==> config.mk <==
export PLATFORM = asap7
export DESIGN_NAME = mul_unit
export DESIGN_NICKNAME = d
export VERILOG_FILES = /design/src/rtl/mul_unit_pkg.sv /design/src/rtl/mul_unit_step.sv /design/src/rtl/mul_unit.sv
export SDC_FILE = /design/constraint.sdc
export NUM_CORES = 1
export LEC_CHECK = 0
export BUFFER_PORTS_ARGS = -buffer_cell BUFx4_ASAP7_75t_R
export CORE_MARGIN = 3
export CORE_UTILIZATION = 65
export CORNER = BC
export DETAILED_ROUTE_END_ITERATION = 12
export GPL_ROUTABILITY_DRIVEN = 0
export MAX_ROUTING_LAYER = M5
export PLACE_DENSITY = 0.86
export SLEW_MARGIN = 20
export SYNTH_ARGS = -nofsm -noshare
export SYNTH_HDL_FRONTEND = slang
export SYNTH_SLANG_ARGS = --single-unit
==> constraint.sdc <==
# times in ps, capacitances in fF
create_clock -name clk -period 1300 [get_ports clk]
set_input_delay 65 -clock clk [delete_from_list [all_inputs] [get_ports clk]]
set_output_delay 65 -clock clk [all_outputs]
set_load 0.5 [all_outputs]
==> src/rtl/mul_unit_pkg.sv <==
// Shared RISC-V field defines plus the multiplier package.
// Holds the ALU opcode / funct encodings, the default word size and the
// multiplier FSM state type used by mul_unit.
`ifndef MUL_UNIT_DEFINES_SVH
`define MUL_UNIT_DEFINES_SVH
`define WORD_SIZE          32
`define OPCODE_ALU         7'b0110011
`define MUL_FUNCT7         7'b0000001
`define MUL_FUNCT3         3'b000
`define ADD_OR_AND_FUNCT7  7'b0000000
`define ADD_FUNCT3         3'b000
`endif

package mul_unit_pkg;

    typedef enum logic [1:0] {
        ST_IDLE = 2'd0,
        ST_BUSY = 2'd1,
        ST_DONE = 2'd2
    } mul_state_t;

    // True for the R-type MUL encoding (low-word product).
    function automatic logic is_mul_op(input logic [6:0] opcode,
                                       input logic [6:0] funct7,
                                       input logic [2:0] funct3);
        return (opcode == `OPCODE_ALU) && (funct7 == `MUL_FUNCT7) &&
               (funct3 == `MUL_FUNCT3);
    endfunction

endpackage

==> src/rtl/mul_unit_step.sv <==
// One partial-product step: acc + mcand * slice, truncated to WORD_SIZE.
// Latency: combinational. Backpressure: none (pure datapath).
// Ports: acc_i running sum, mcand_i pre-shifted multiplicand, slice_i multiplier slice, acc_o new sum.
module mul_step #(
    parameter int WORD_SIZE = 32,
    parameter int SLICE_W   = 8
) (
    input  logic [WORD_SIZE-1:0] acc_i,
    input  logic [WORD_SIZE-1:0] mcand_i,
    input  logic [SLICE_W-1:0]   slice_i,
    output logic [WORD_SIZE-1:0] acc_o
);

    logic [WORD_SIZE-1:0] slice_ext;
    logic [WORD_SIZE-1:0] pp;

    always_comb begin
        slice_ext                = '0;
        slice_ext[SLICE_W-1:0]   = slice_i;
        // Only the low word is ever needed, so the product wraps freely.
        pp                       = mcand_i * slice_ext;
        acc_o                    = acc_i + pp;
    end

endmodule

==> src/rtl/mul_unit.sv <==
// Iterative low-word multiplier in the execute stage; MUL_STEPS slice additions per op.
// Latency: result valid MUL_STEPS+1 edges after the MUL is presented (accept edge counted).
// Backpressure: stall holds D_E while accepting/busy, or while done and stall_in is high.
// Ports: clk/reset (async active-low); valid/opcode/funct7/funct3/pc/s1/s2 from D_E;
//        stall_in from E_M; flush kills the op; stall to D_E; result/pc_out/valid_out to E_M.
module mul_unit
    import mul_unit_pkg::*;
#(
    parameter int WORD_SIZE = `WORD_SIZE,
    parameter int MUL_STEPS = 4
) (
    input  logic                 clk,
    input  logic                 reset,
    input  logic                 valid,
    input  logic [6:0]           opcode,
    input  logic [6:0]           funct7,
    input  logic [2:0]           funct3,
    input  logic [WORD_SIZE-1:0] pc,
    input  logic [WORD_SIZE-1:0] s1,
    input  logic [WORD_SIZE-1:0] s2,
    input  logic                 stall_in,
    input  logic                 flush,
    output logic                 stall,
    output logic [WORD_SIZE-1:0] result,
    output logic [WORD_SIZE-1:0] pc_out,
    output logic                 valid_out
);

    localparam int SLICE_W = WORD_SIZE / MUL_STEPS;
    localparam int CNT_W   = $clog2(MUL_STEPS + 1);
    localparam logic [CNT_W-1:0] LAST_STEP = CNT_W'(MUL_STEPS - 1);

    mul_state_t           state_q;
    logic [WORD_SIZE-1:0] mcand_q;
    logic [WORD_SIZE-1:0] mplier_q;
    logic [WORD_SIZE-1:0] tag_q;
    logic [WORD_SIZE-1:0] acc_q;
    logic [WORD_SIZE-1:0] acc_d;
    logic [CNT_W-1:0]     cnt_q;
    logic [WORD_SIZE-1:0] result_q;
    logic [WORD_SIZE-1:0] pc_out_q;
    logic                 valid_out_q;

    logic is_mul;
    logic accept;

    assign is_mul = valid & is_mul_op(opcode, funct7, funct3);
    assign accept = (state_q == ST_IDLE) & is_mul & ~flush;

    // Flush releases D_E immediately, even while busy or holding a result.
    assign stall = ~flush & (accept | (state_q == ST_BUSY) |
                             ((state_q == ST_DONE) & stall_in));

    // Multiplicand is shifted left and multiplier right each step, so the
    // step adder always consumes the low slice against an aligned operand.
    mul_step #(
        .WORD_SIZE (WORD_SIZE),
        .SLICE_W   (SLICE_W)
    ) u_step (
        .acc_i   (acc_q),
        .mcand_i (mcand_q),
        .slice_i (mplier_q[SLICE_W-1:0]),
        .acc_o   (acc_d)
    );

    always_ff @(posedge clk or negedge reset) begin
        if (!reset) begin
            state_q     <= ST_IDLE;
            mcand_q     <= '0;
            mplier_q    <= '0;
            tag_q       <= '0;
            acc_q       <= '0;
            cnt_q       <= '0;
            result_q    <= '0;
            pc_out_q    <= '0;
            valid_out_q <= 1'b0;
        end else if (flush) begin
            state_q     <= ST_IDLE;
            valid_out_q <= 1'b0;
        end else begin
            case (state_q)
                ST_IDLE: begin
                    if (is_mul) begin
                        mcand_q  <= s1;
                        mplier_q <= s2;
                        tag_q    <= pc;
                        acc_q    <= '0;
                        cnt_q    <= '0;
                        state_q  <= ST_BUSY;
                    end
                end
                ST_BUSY: begin
                    acc_q    <= acc_d;
                    mcand_q  <= mcand_q << SLICE_W;
                    mplier_q <= mplier_q >> SLICE_W;
                    cnt_q    <= cnt_q + CNT_W'(1);
                    if (cnt_q == LAST_STEP) begin
                        // Capture outputs once so they stay stable outside DONE.
                        result_q    <= acc_d;
                        pc_out_q    <= tag_q;
                        valid_out_q <= 1'b1;
                        state_q     <= ST_DONE;
                    end
                end
                ST_DONE: begin
                    if (!stall_in) begin
                        valid_out_q <= 1'b0;
                        state_q     <= ST_IDLE;
                    end
                end
                default: begin
                    valid_out_q <= 1'b0;
                    state_q     <= ST_IDLE;
                end
            endcase
        end
    end

    assign result    = result_q;
    assign pc_out    = pc_out_q;
    assign valid_out = valid_out_q;

endmodule

==> results of run 1 <==
-- stage by stage --
stage	setup WS, ps	area [um^2]	hold slack (ps)	power (W)
final	664	260	9.33	0.000445
after global routing	643	260	4.77	0.000457
after CTS	671	260	9.26	0.000446
after detailed placement	678	254	38.9	0.000265
after global placement	693	254	38.4	0.000264
after floorplan	755	239	37.2	0.000236
-- power by group --
part / switching [W] / leakage (nW) / internal, W
logic: 0.0000357 / 138 / 0.0000405
registers: 0.00000320 / 23.8 / 0.000181
clock network: 0.0000905 / 4.65 / 0.0000935
total: 0.000129 / 167 / 0.000315
-- final cells by class --
class                      count  share of cell area, %
tap                          136                   1.52
inverter                     312                   5.24
multi-input combinational   1098                   51.2
tie                          198                   3.33
clock inverter                10                  0.711
timing repair buffer         192                   7.56
sequential                   198                   28.8
clock buffer                  21                   1.57
-- state kept, by name, summed over array words and instances (netlist names) --
signal	count
valid_out	1
cnt_q	3
pc_out	32
mplier_q	32
state_q	2
acc_q	32
mcand_q	32
result	32
tag_q	32
-- layer usage --
| layer | up-vias | wire (um) | GRT usage [%] |
|---|---|---|---|
| M1 | 5305 | - | - |
| M2 | 8631 | 1390 | 18.7 |
| M3 | 1002 | 2670 | 21.7 |
| M4 | 233 | 481 | 2.91 |
| M5 | 0 | 348 | 4.25 |
| M6 | 0 | 0 | - |
| M7 | - | 0 | - |
-- path summary, 6_finish.rpt --
check                      cells after the start                        to  slack [ps]
max                                           15     acc_q[28]$_DFFE_PN0P_         664
min                                            1     tag_q[21]$_DFFE_PN0P_           9
max reg2reg                                   15     acc_q[28]$_DFFE_PN0P_         664
min reg2reg                                    1  mplier_q[15]$_DFFE_PN0P_          39
max in group asynchronous                      2      tag_q[1]$_DFFE_PN0P_        1189
min in group clk                               2     tag_q[28]$_DFFE_PN0P_          14
-- kinds of logic after synthesis --
| family | after synthesis |
|---|---|
| fa+ha+maj | 210 |
| flops | 198 |
| xor+xnor | 92 |
| compound gates | 310 |
| other cells | 1 |
| buf+inv | 422 |
| simple gates | 486 |
-- layout by cell type (no fill, tap or decap), types with 19 or more instances in the layout --
master and count:
DFFASRHQNx1 198, NOR2x1 138, OA21x2 72, INVx1 312
AO32x1 19, XNOR2x2 56, XOR2x2 36, OA211x2 51
FAx1 183, AND2x2 24, OR2x2 158, MAJx2 27
BUFx4 184, AO21x1 63, NAND2x1 125, TIEHIx1 198
AOI21x1 52
==> results.py, run 1 <==
metrics = {
    "outcome": {
        "status": "complete, no violations",
    },
    "logic_synthesis": {
        "yosysTopAreaCell": "DFFASRHQNx1",
        "synthesis.area_um2": 230,
        "synthSimpleGateAreaFrac_pct": 18.7,
        "ys_top_cells_by_count": "INVx1, DFFASRHQNx1, FAx1",
        "ys_seq_area_share_pct": 32.6,
        "ys_types": 38,
        "synthAdderAreaFrac_pct": 17.7,
        "yosys-top-cells-area": "DFFASRHQNx1, FAx1, OR2x2",
        "syn_inst": 1719,
        "synth_top_area_share_pct": 32.6,
        "ys_ff_latch": 198,
        "ys.flop_type": "DFFASRHQNx1",
        "yosysMostFrequentCell": "INVx1",
        "async_flop_share_pct": 100,
        "synth_xor_area_share_pct": 6.40,
        "ys_warn_count": 1,
        "synth_comb_area_leader": "simple AND/OR/NAND/NOR gates",
        "synth_area_per_cell_um2": 0.134,
        "synth-compound-area-share_pct": 15.0,
    },
    "die": {
        "core_um2": 345,
        "rows": 68,
        "ios": 184,
        "die_w_um": 24.8,
        "fp.dieH_um": 24.8,
        "initial_core_util_pct": 66.8,
        "die-area_um2": 616,
    },
    "drt": {
        "num_vias": 15200,
        "drtAntennaViolNets": 0,
        "via_per_inst": 7.01,
        "wl_um": 4890,
        "drt_first_iter_violations": 445,
        "drt_pass1_iterations": 4,
        "drc_errors": 0,
        "wire_per_inst_um": 2.26,
    },
    "setup_path": {
        "cpMostUsedCell": "FAx1",
        "arrival_ps": 685,
        "critPathLaunchType": "flip-flop",
        "path_delay_family": "adder cells",
        "path_buf_inv": 2,
        "crit_chain": "OR2x2 > FAx1 > FAx1 > INVx1 > FAx1 > INVx1 > FAx1 > XNOR2x2 > OR4x1 > OA221x2 > OA211x2 > OR4x1 > OA211x2 > XNOR2x2 > AO22x1",
        "crit_start": "mplier_q[1]$_DFFE_PN0P_",
        "r2r-start": "mplier_q[1]$_DFFE_PN0P_",
        "cp.required_ps": 1350,
        "slowest_delay_ps": 117,
        "crit_fanout": 35,
        "slowest_stage": "DFFASRHQNx1",
        "critPathKind": "flip-flop to flip-flop",
        "worstSetupEndpointType": "flip-flop",
    },
    "grt": {
        "grt_max_degree": 82,
        "gr-total-overflow": 0,
        "grt_pass1_vias": 15000,
        "grt_pass1_wl_um": 7860,
        "track_usage_pct": 12.7,
    },
    "cells_and_area": {
        "diodes": 0,
        "layout.nets": 2318,
        "drive_gt1_share_pct": 32.5,
        "area.sequential_um2": 75.1,
        "syn2layout_area_growth_pct": 13.0,
        "multi_input_area_um2": 133,
        "fin_util_pct": 75.5,
        "final_cell_count_no_fill": 2165,
        "fillers": 1752,
    },
    "sta": {
        "hold_viol": 0,
        "slew_headroom_pct": 28.1,
        "tns_ps": 0,
        "fmax_ghz": 1.57,
        "rsz0062_at_grt": "false",
        "period_share_pct": 48.9,
        "fin_crit_ps": 636,
        "setup_viol_count_final": 0,
        "fin_skew_ps": 6.38,
        "worstMarginPinSlew_ps": 230,
        "slew_violations": 0,
    },
    "place": {
        "place_inst": 2133,
        "port_buffers": 183,
        "place_hpwl_um": 3810,
    },
    "power_and_ir_drop": {
        "p_leak_nw": 167,
        "peakVddDrop_mv": 0.940,
        "power.density_mw_per_mm2": 1710,
    },
    "clock_network": {
        "tritoncts": "built",
        "insertion_delay_ps": 67,
        "htree_levels": 4,
        "post_cts.repair.setup_buffers": 0,
        "cts_resized": 0,
        "ctsLongestPathBuffers": 2,
        "cts_root_buffer": "BUFx4",
        "path_clk_slew_ps": 15,
        "holdBufCountCts": 0,
        "numCtsBuffers": 17,
        "cts.sinks": 198,
    },
    "job": {
        "max-cap-violations": 0,
    },
    "min_path": {
        "hold_path.class": "primary input to asynchronous set/reset pin",
    },
}
Power figures use the tool's default switching activity.
==> inputs of run 2 (changes only) <==
--- a/config.mk
+++ b/config.mk
@@ -7,12 +7,12 @@
 export LEC_CHECK = 0
 export BUFFER_PORTS_ARGS = -buffer_cell BUFx4_ASAP7_75t_R
 export CORE_MARGIN = 3
-export CORE_UTILIZATION = 65
+export CORE_UTILIZATION = 61
 export CORNER = BC
 export DETAILED_ROUTE_END_ITERATION = 12
 export GPL_ROUTABILITY_DRIVEN = 0
 export MAX_ROUTING_LAYER = M5
-export PLACE_DENSITY = 0.86
+export PLACE_DENSITY = 0.82
 export SLEW_MARGIN = 20
 export SYNTH_ARGS = -nofsm -noshare
 export SYNTH_HDL_FRONTEND = slang
==> constraint.sdc (replaced) <==
# times in ps, capacitances in fF
create_clock -name clk -period 635 [get_ports clk]
set_input_delay 31.75 -clock clk [delete_from_list [all_inputs] [get_ports clk]]
set_output_delay 31.75 -clock clk [all_outputs]
set_load 0.5 [all_outputs]
==> run 2 against run 1 <==
Core utilization is 2.0 points lower. Highest routed layer unchanged. Total power up 110%. Clock power up 97%. Via count rose by 3.1%. Critical path depth is 1 higher. Clock-buffer cell count is 1 lower. Design area is 4.9% higher. Critical path type unchanged.
==> results.py, run 2 (same netlist as run 1, synthesis figures left out) <==
metrics = {
    "cells_and_area": {
        "layout.nets": 2485,
        "final_cell_mix": "INVx1, DFFASRHQNx1, TIEHIx1",
        "syn2layout_area_growth_pct": 18.6,
        "final_common_cell": "INVx1",
        "final_cell_count_no_fill": 2338,
        "fin_util_pct": 73.5,
        "drive_gt1_share_pct": 37.7,
        "fin_area_um2": 273,
        "diodes": 0,
    },
    "setup_path": {
        "rrSetupSlack_ps": 53,
        "cp.required_ps": 688,
        "crit_start": "mplier_q[1]$_DFFE_PN0P_",
        "arrival_ps": 635,
        "worstReg2RegEnd": "result[28]$_DFFE_PN0P_",
        "critPathKind": "flip-flop to flip-flop",
        "r2r-start": "mplier_q[1]$_DFFE_PN0P_",
        "critPathLaunchType": "flip-flop",
        "worstSetupEndpointType": "flip-flop",
        "crit_fanout": 21,
        "r2r_cells": 16,
    },
    "power_and_ir_drop": {
        "peakVddDrop_mv": 2.31,
        "p_leak_nw": 175,
        "seqPwrFrac_pct": 41.1,
        "intPower_w": 0.000644,
        "p_switching_w": 0.000274,
        "switching_share_pct": 29.9,
        "pwr-share-comb_pct": 19.4,
        "power.density_mw_per_mm2": 3360,
        "clock_power_share_pct": 39.5,
    },
    "clock_network": {
        "post_cts.repair.setup_buffers": 0,
        "cts_root_buffer": "BUFx4",
        "cts_resized": 0,
        "htree_levels": 4,
        "holdBufCountCts": 152,
        "numCtsBuffers": 17,
        "cts.sinks": 198,
        "insertion_delay_ps": 68,
        "tritoncts": "built",
        "path_clk_slew_ps": 17,
        "ctsLongestPathBuffers": 2,
    },
    "sta": {
        "fin_skew_ps": 5.57,
        "setup_viol_count_final": 0,
        "period_share_pct": 91.6,
        "holdWs_ps": 3.65,
        "slew_violations": 0,
        "slew_headroom_pct": 34.9,
        "fin_crit_ps": 582,
        "worstMarginPinSlew_ps": 208,
        "rsz0062_at_grt": "false",
        "tns_ps": 0,
        "hold_viol": 0,
        "fmax_ghz": 1.72,
    },
    "die": {
        "fp.dieH_um": 25.4,
        "initial_core_util_pct": 62.0,
        "die-area_um2": 647,
        "rows": 71,
        "die_w_um": 25.4,
        "ios": 184,
        "core_um2": 372,
    },
    "place": {
        "place_hpwl_um": 3840,
        "placed_cell_area_um2": 255,
        "place_inst": 2151,
        "port_buffers": 183,
    },
    "drt": {
        "num_vias": 15600,
        "drtAntennaViolNets": 0,
        "wire_per_inst_um": 2.16,
        "drc_errors": 0,
        "via_per_inst": 6.69,
        "drt_pass1_iterations": 4,
        "drt_first_iter_violations": 308,
        "wl_um": 5050,
    },
    "min_path": {
        "hold_end": "tag_q[7]$_DFFE_PN0P_",
        "hp-start": "pc[7]",
        "hold_path.class": "primary input to flip-flop",
        "holdPathStages": 4,
    },
    "grt": {
        "grt_pass1_wl_um": 8140,
        "track_usage_pct": 12.6,
        "grt_pass1_vias": 15700,
        "grt_max_degree": 135,
        "gr-total-overflow": 0,
    },
    "outcome": {
        "status": "complete, no violations",
    },
    "job": {
        "max-cap-violations": 0,
    },
}
## run 2: cell types whose count changed in the layout (fill, tap and decap cells not counted)
| cell | previous run | this run |
|---|---|---|
| BUFx6f | 0 | 2 |
| BUFx12 | 2 | 0 |
| BUFx16f | 1 | 2 |
| CKINVDCx6p67 | 2 | 3 |
| BUFx3 | 8 | 18 |
| BUFx2 | 1 | 156 |
| INVx3 | 3 | 4 |
| INVx5 | 2 | 1 |
## run 2: cell type report
type | count | area [um^2]
repair buffers | 359 | 32.4
well taps | 142 | 4.14
inverters | 312 | 13.6
tie cells | 198 | 8.66
clock buffers | 20 | 3.69
fillers | 1821 | 98.4
clock inverters | 11 | 2.17
flip-flops and latches | 198 | 75.1
multi-input cells | 1098 | 133
## run 2: worst max path at each step
stage | end | slack, ps | cells past startpoint
floorplan | acc_q[28]$_DFFE_PN0P_ | 90 | 17
global placement | acc_q[28]$_DFFE_PN0P_ | 68 | 16
detailed placement | acc_q[28]$_DFFE_PN0P_ | 60 | 16
CTS | acc_q[28]$_DFFE_PN0P_ | 55 | 16
global route | acc_q[28]$_DFFE_PN0P_ | 35 | 16
finish | result[28]$_DFFE_PN0P_ | 53 | 16
## run 2: through the flow
stage,worst slack [ps],total power [W]
floorplan,90.2,0.000482
global placement,68.4,0.000541
detailed placement,59.6,0.000542
CTS,54.6,0.000920
global route,35.1,0.000943
finish,53.1,0.000919
## run 2: critical path, stage by stage, from the launching register on
cell,delay (ps)
DFFASRHQNx1,76
BUFx3,39
OR2x2,25
FAx1,48
FAx1,38
INVx1,15
FAx1,30
INVx1,15
FAx1,95
XOR2x2,46
NAND2x1,11
OA21x2,21
MAJx2,20
MAJx2,20
OA211x2,23
XNOR2x2,22
OA21x2,15
## run 2: power by group through the flow
stage,clock network [W],registers (W),logic [W]
5_1_grt,0.000379,0.000378,0.000186
3_3_place_gp,0,0.000387,0.000154
3_5_place_dp,0,0.000387,0.000155
2_1_floorplan,0,0.000385,0.0000970
4_1_cts,0.000366,0.000378,0.000176
6_report,0.000363,0.000378,0.000178
## run 2: per-layer routing
metal | vias up | wire length, um | GRT usage [%] | share of wire [%]
M1 | 5637 | - | - | -
M2 | 8975 | 1480 | 18.3 | 29
M3 | 878 | 2850 | 22.0 | 56
M4 | 157 | 499 | 3.49 | 9.9
M5 | 0 | 222 | 2.79 | 4.4
M6 | 0 | 0 | - | 0
M7 | - | 0 | - | 0
==> inputs of run 3 (changes only) <==
--- a/config.mk
+++ b/config.mk
@@ -5,13 +5,13 @@
 export SDC_FILE = /design/constraint.sdc
 export NUM_CORES = 1
 export LEC_CHECK = 0
-export BUFFER_PORTS_ARGS = -buffer_cell BUFx4_ASAP7_75t_R
+export BUFFER_PORTS_ARGS = -buffer_cell BUFx2_ASAP7_75t_R
+export CAP_MARGIN = 0
 export CORE_MARGIN = 3
 export CORE_UTILIZATION = 61
 export CORNER = BC
 export DETAILED_ROUTE_END_ITERATION = 12
 export GPL_ROUTABILITY_DRIVEN = 0
-export MAX_ROUTING_LAYER = M5
 export PLACE_DENSITY = 0.82
 export SLEW_MARGIN = 20
 export SYNTH_ARGS = -nofsm -noshare
==> run 3 against run 2 <==
Combinational power shrank 6%. Non-clock buffer count grew 57. Critical endpoint is now acc_q[28]$_DFFE_PN0P_. Wire length grew 2.9%. Via count grew 4.3%. Total power increased by 0.86%. Core utilization down 0.22 points. Worst setup slack improved by 2.2 ps. First-iteration DRC count rose by 15%. Clock power rose by 5%. Critical path type unchanged.
==> results.py, run 3 (same netlist as run 1, synthesis figures left out) <==
metrics = {
    "grt": {
        "gr-total-overflow": 0,
        "track_usage_pct": 9.76,
        "grt_pass1_wl_um": 8180,
        "grt_max_degree": 96,
        "grt_pass1_vias": 16000,
    },
    "drt": {
        "m2Wirelength_um": 1440,
        "via_per_inst": 6.81,
        "drt_first_iter_violations": 354,
        "m3_length_um": 2900,
        "drt_pass1_iterations": 4,
        "wl_um": 5200,
        "num_vias": 16300,
        "drtAntennaViolNets": 0,
        "wl_m4_um": 554,
        "wire_per_inst_um": 2.17,
        "drc_errors": 0,
    },
    "min_path": {
        "hp-start": "s1[30]",
        "hold_path.class": "primary input to flip-flop",
    },
    "setup_path": {
        "worstSetupEndpointType": "flip-flop",
        "crit_fanout": 16,
        "critPathLaunchType": "flip-flop",
        "critPathKind": "flip-flop to flip-flop",
        "cp.required_ps": 687,
        "arrival_ps": 632,
        "r2r-start": "mplier_q[7]$_DFFE_PN0P_",
        "crit_start": "mplier_q[7]$_DFFE_PN0P_",
    },
    "die": {
        "ios": 184,
        "fp.dieH_um": 25.4,
        "rows": 71,
        "initial_core_util_pct": 62.0,
        "core_um2": 372,
        "die-area_um2": 647,
        "die_w_um": 25.4,
    },
    "power_and_ir_drop": {
        "power.density_mw_per_mm2": 3400,
        "p_leak_nw": 173,
        "peakVddDrop_mv": 2.13,
    },
    "cells_and_area": {
        "drive_gt1_share_pct": 39.3,
        "layout.nets": 2542,
        "final_common_cell": "BUFx2",
        "diodes": 0,
        "syn2layout_area_growth_pct": 18.2,
        "final_cell_mix": "BUFx2, INVx1, DFFASRHQNx1, TIEHIx1, FAx1",
    },
    "sta": {
        "fin_skew_ps": 5.77,
        "setup_ws_ps": 55.3,
        "hold_viol": 0,
        "rsz0062_at_grt": "false",
        "fin_crit_ps": 580,
        "slew_headroom_pct": 29.6,
        "fmax_ghz": 1.72,
        "setup_viol_count_final": 0,
        "worstMarginPinSlew_ps": 225,
        "period_share_pct": 91.3,
        "tns_ps": 0,
        "slew_violations": 0,
    },
    "clock_network": {
        "cts.sinks": 198,
        "numCtsBuffers": 17,
        "path_clk_slew_ps": 15,
        "ctsLongestPathBuffers": 2,
        "post_cts.repair.setup_buffers": 0,
        "insertion_delay_ps": 68,
        "cts_root_buffer": "BUFx4",
        "htree_levels": 4,
        "tritoncts": "built",
    },
    "outcome": {
        "status": "complete, no violations",
    },
    "place": {
        "place_hpwl_um": 3820,
        "port_buffers": 183,
        "dp_slack_ps": 64.7,
    },
    "job": {
        "max-cap-violations": 0,
    },
}
-- run 3: cell types whose count changed in the layout (fill, tap and decap cells not counted), moves of 2 or more --
| cell | previous run | this run |
|---|---|---|
| BUFx4 | 184 | 2 |
| INVx5 | 1 | 3 |
| BUFx2 | 156 | 396 |
| BUFx3 | 18 | 15 |
-- run 3: worst paths after layout --
kind	end	slack [ps]	depth (start not counted)
max in group asynchronous	result[19]$_DFFE_PN0P_	507	5
setup reg to reg	acc_q[28]$_DFFE_PN0P_	55	16
hold / removal	mcand_q[30]$_DFFE_PN0P_	4	5
setup / recovery	acc_q[28]$_DFFE_PN0P_	55	16
hold reg to reg	mplier_q[23]$_DFFE_PN0P_	39	1
min in group asynchronous	pc_out[31]$_DFFE_PN0P_	5	4
-- run 3: final cells by class --
type | count | area [um^2]
clock buffer | 20 | 3.85
clock inverter | 12 | 2.30
fill | 1796 | 99.2
inverter | 312 | 13.6
multi-input combinational | 1098 | 133
sequential | 198 | 75.1
tap | 142 | 4.14
tie | 198 | 8.66
timing repair buffer | 416 | 31.3
-- run 3: timing repair --
action / 4_1_cts / 5_1_grt
endpoints found under the hold margin: 98 / 56
hold buffers: 203 / 10
resized for setup: 0 / 0
-- run 3: where the power goes --
part	internal, W	leakage [nW]	switching, W
clock	0.000185	4.68	0.000197
combinational	0.0000870	145	0.0000802
sequential	0.000371	23.8	0.00000661
total	0.000642	173	0.000284
-- run 3: critical path: stages, from the launching register on --
cell	delay, ps
DFFASRHQNx1	92
NOR2x1	30
FAx1	36
INVx1	15
FAx1	32
INVx1	16
FAx1	32
INVx1	15
FAx1	82
XNOR2x2	37
OR4x1	28
OA221x2	28
OA211x2	28
OR4x1	24
OA211x2	28
XNOR2x2	22
AO22x1	16
-- run 3: layer usage --
| layer | vias up | track usage (%) | part of all wire (%) |
|---|---|---|---|
| M7 | - | 0 | 0 |
| M6 | 0 | 0 | 0 |
| M5 | 4 | 3.65 | 5.8 |
| M4 | 199 | 3.31 | 11 |
| M3 | 1043 | 22.2 | 56 |
| M2 | 9326 | 18.0 | 28 |
| M1 | 5755 | - | - |
-- run 3: stage by stage --
stage | util [%] | hold WS (ps) | cell area, um^2 | total power (W) | std cells
after CTS | 72.9 | 0.0397 | 271 | 0.000926 | 2384
after global placement | 67.3 | 38.4 | 250 | 0.000526 | 2149
after detailed placement | 67.3 | 38.7 | 250 | 0.000527 | 2149
after floorplan | - | 14.8 | 239 | 0.000482 | 1916
after global routing | 73.3 | 0.460 | 272 | 0.000951 | 2396
final | 73.3 | 3.89 | 272 | 0.000926 | 2396
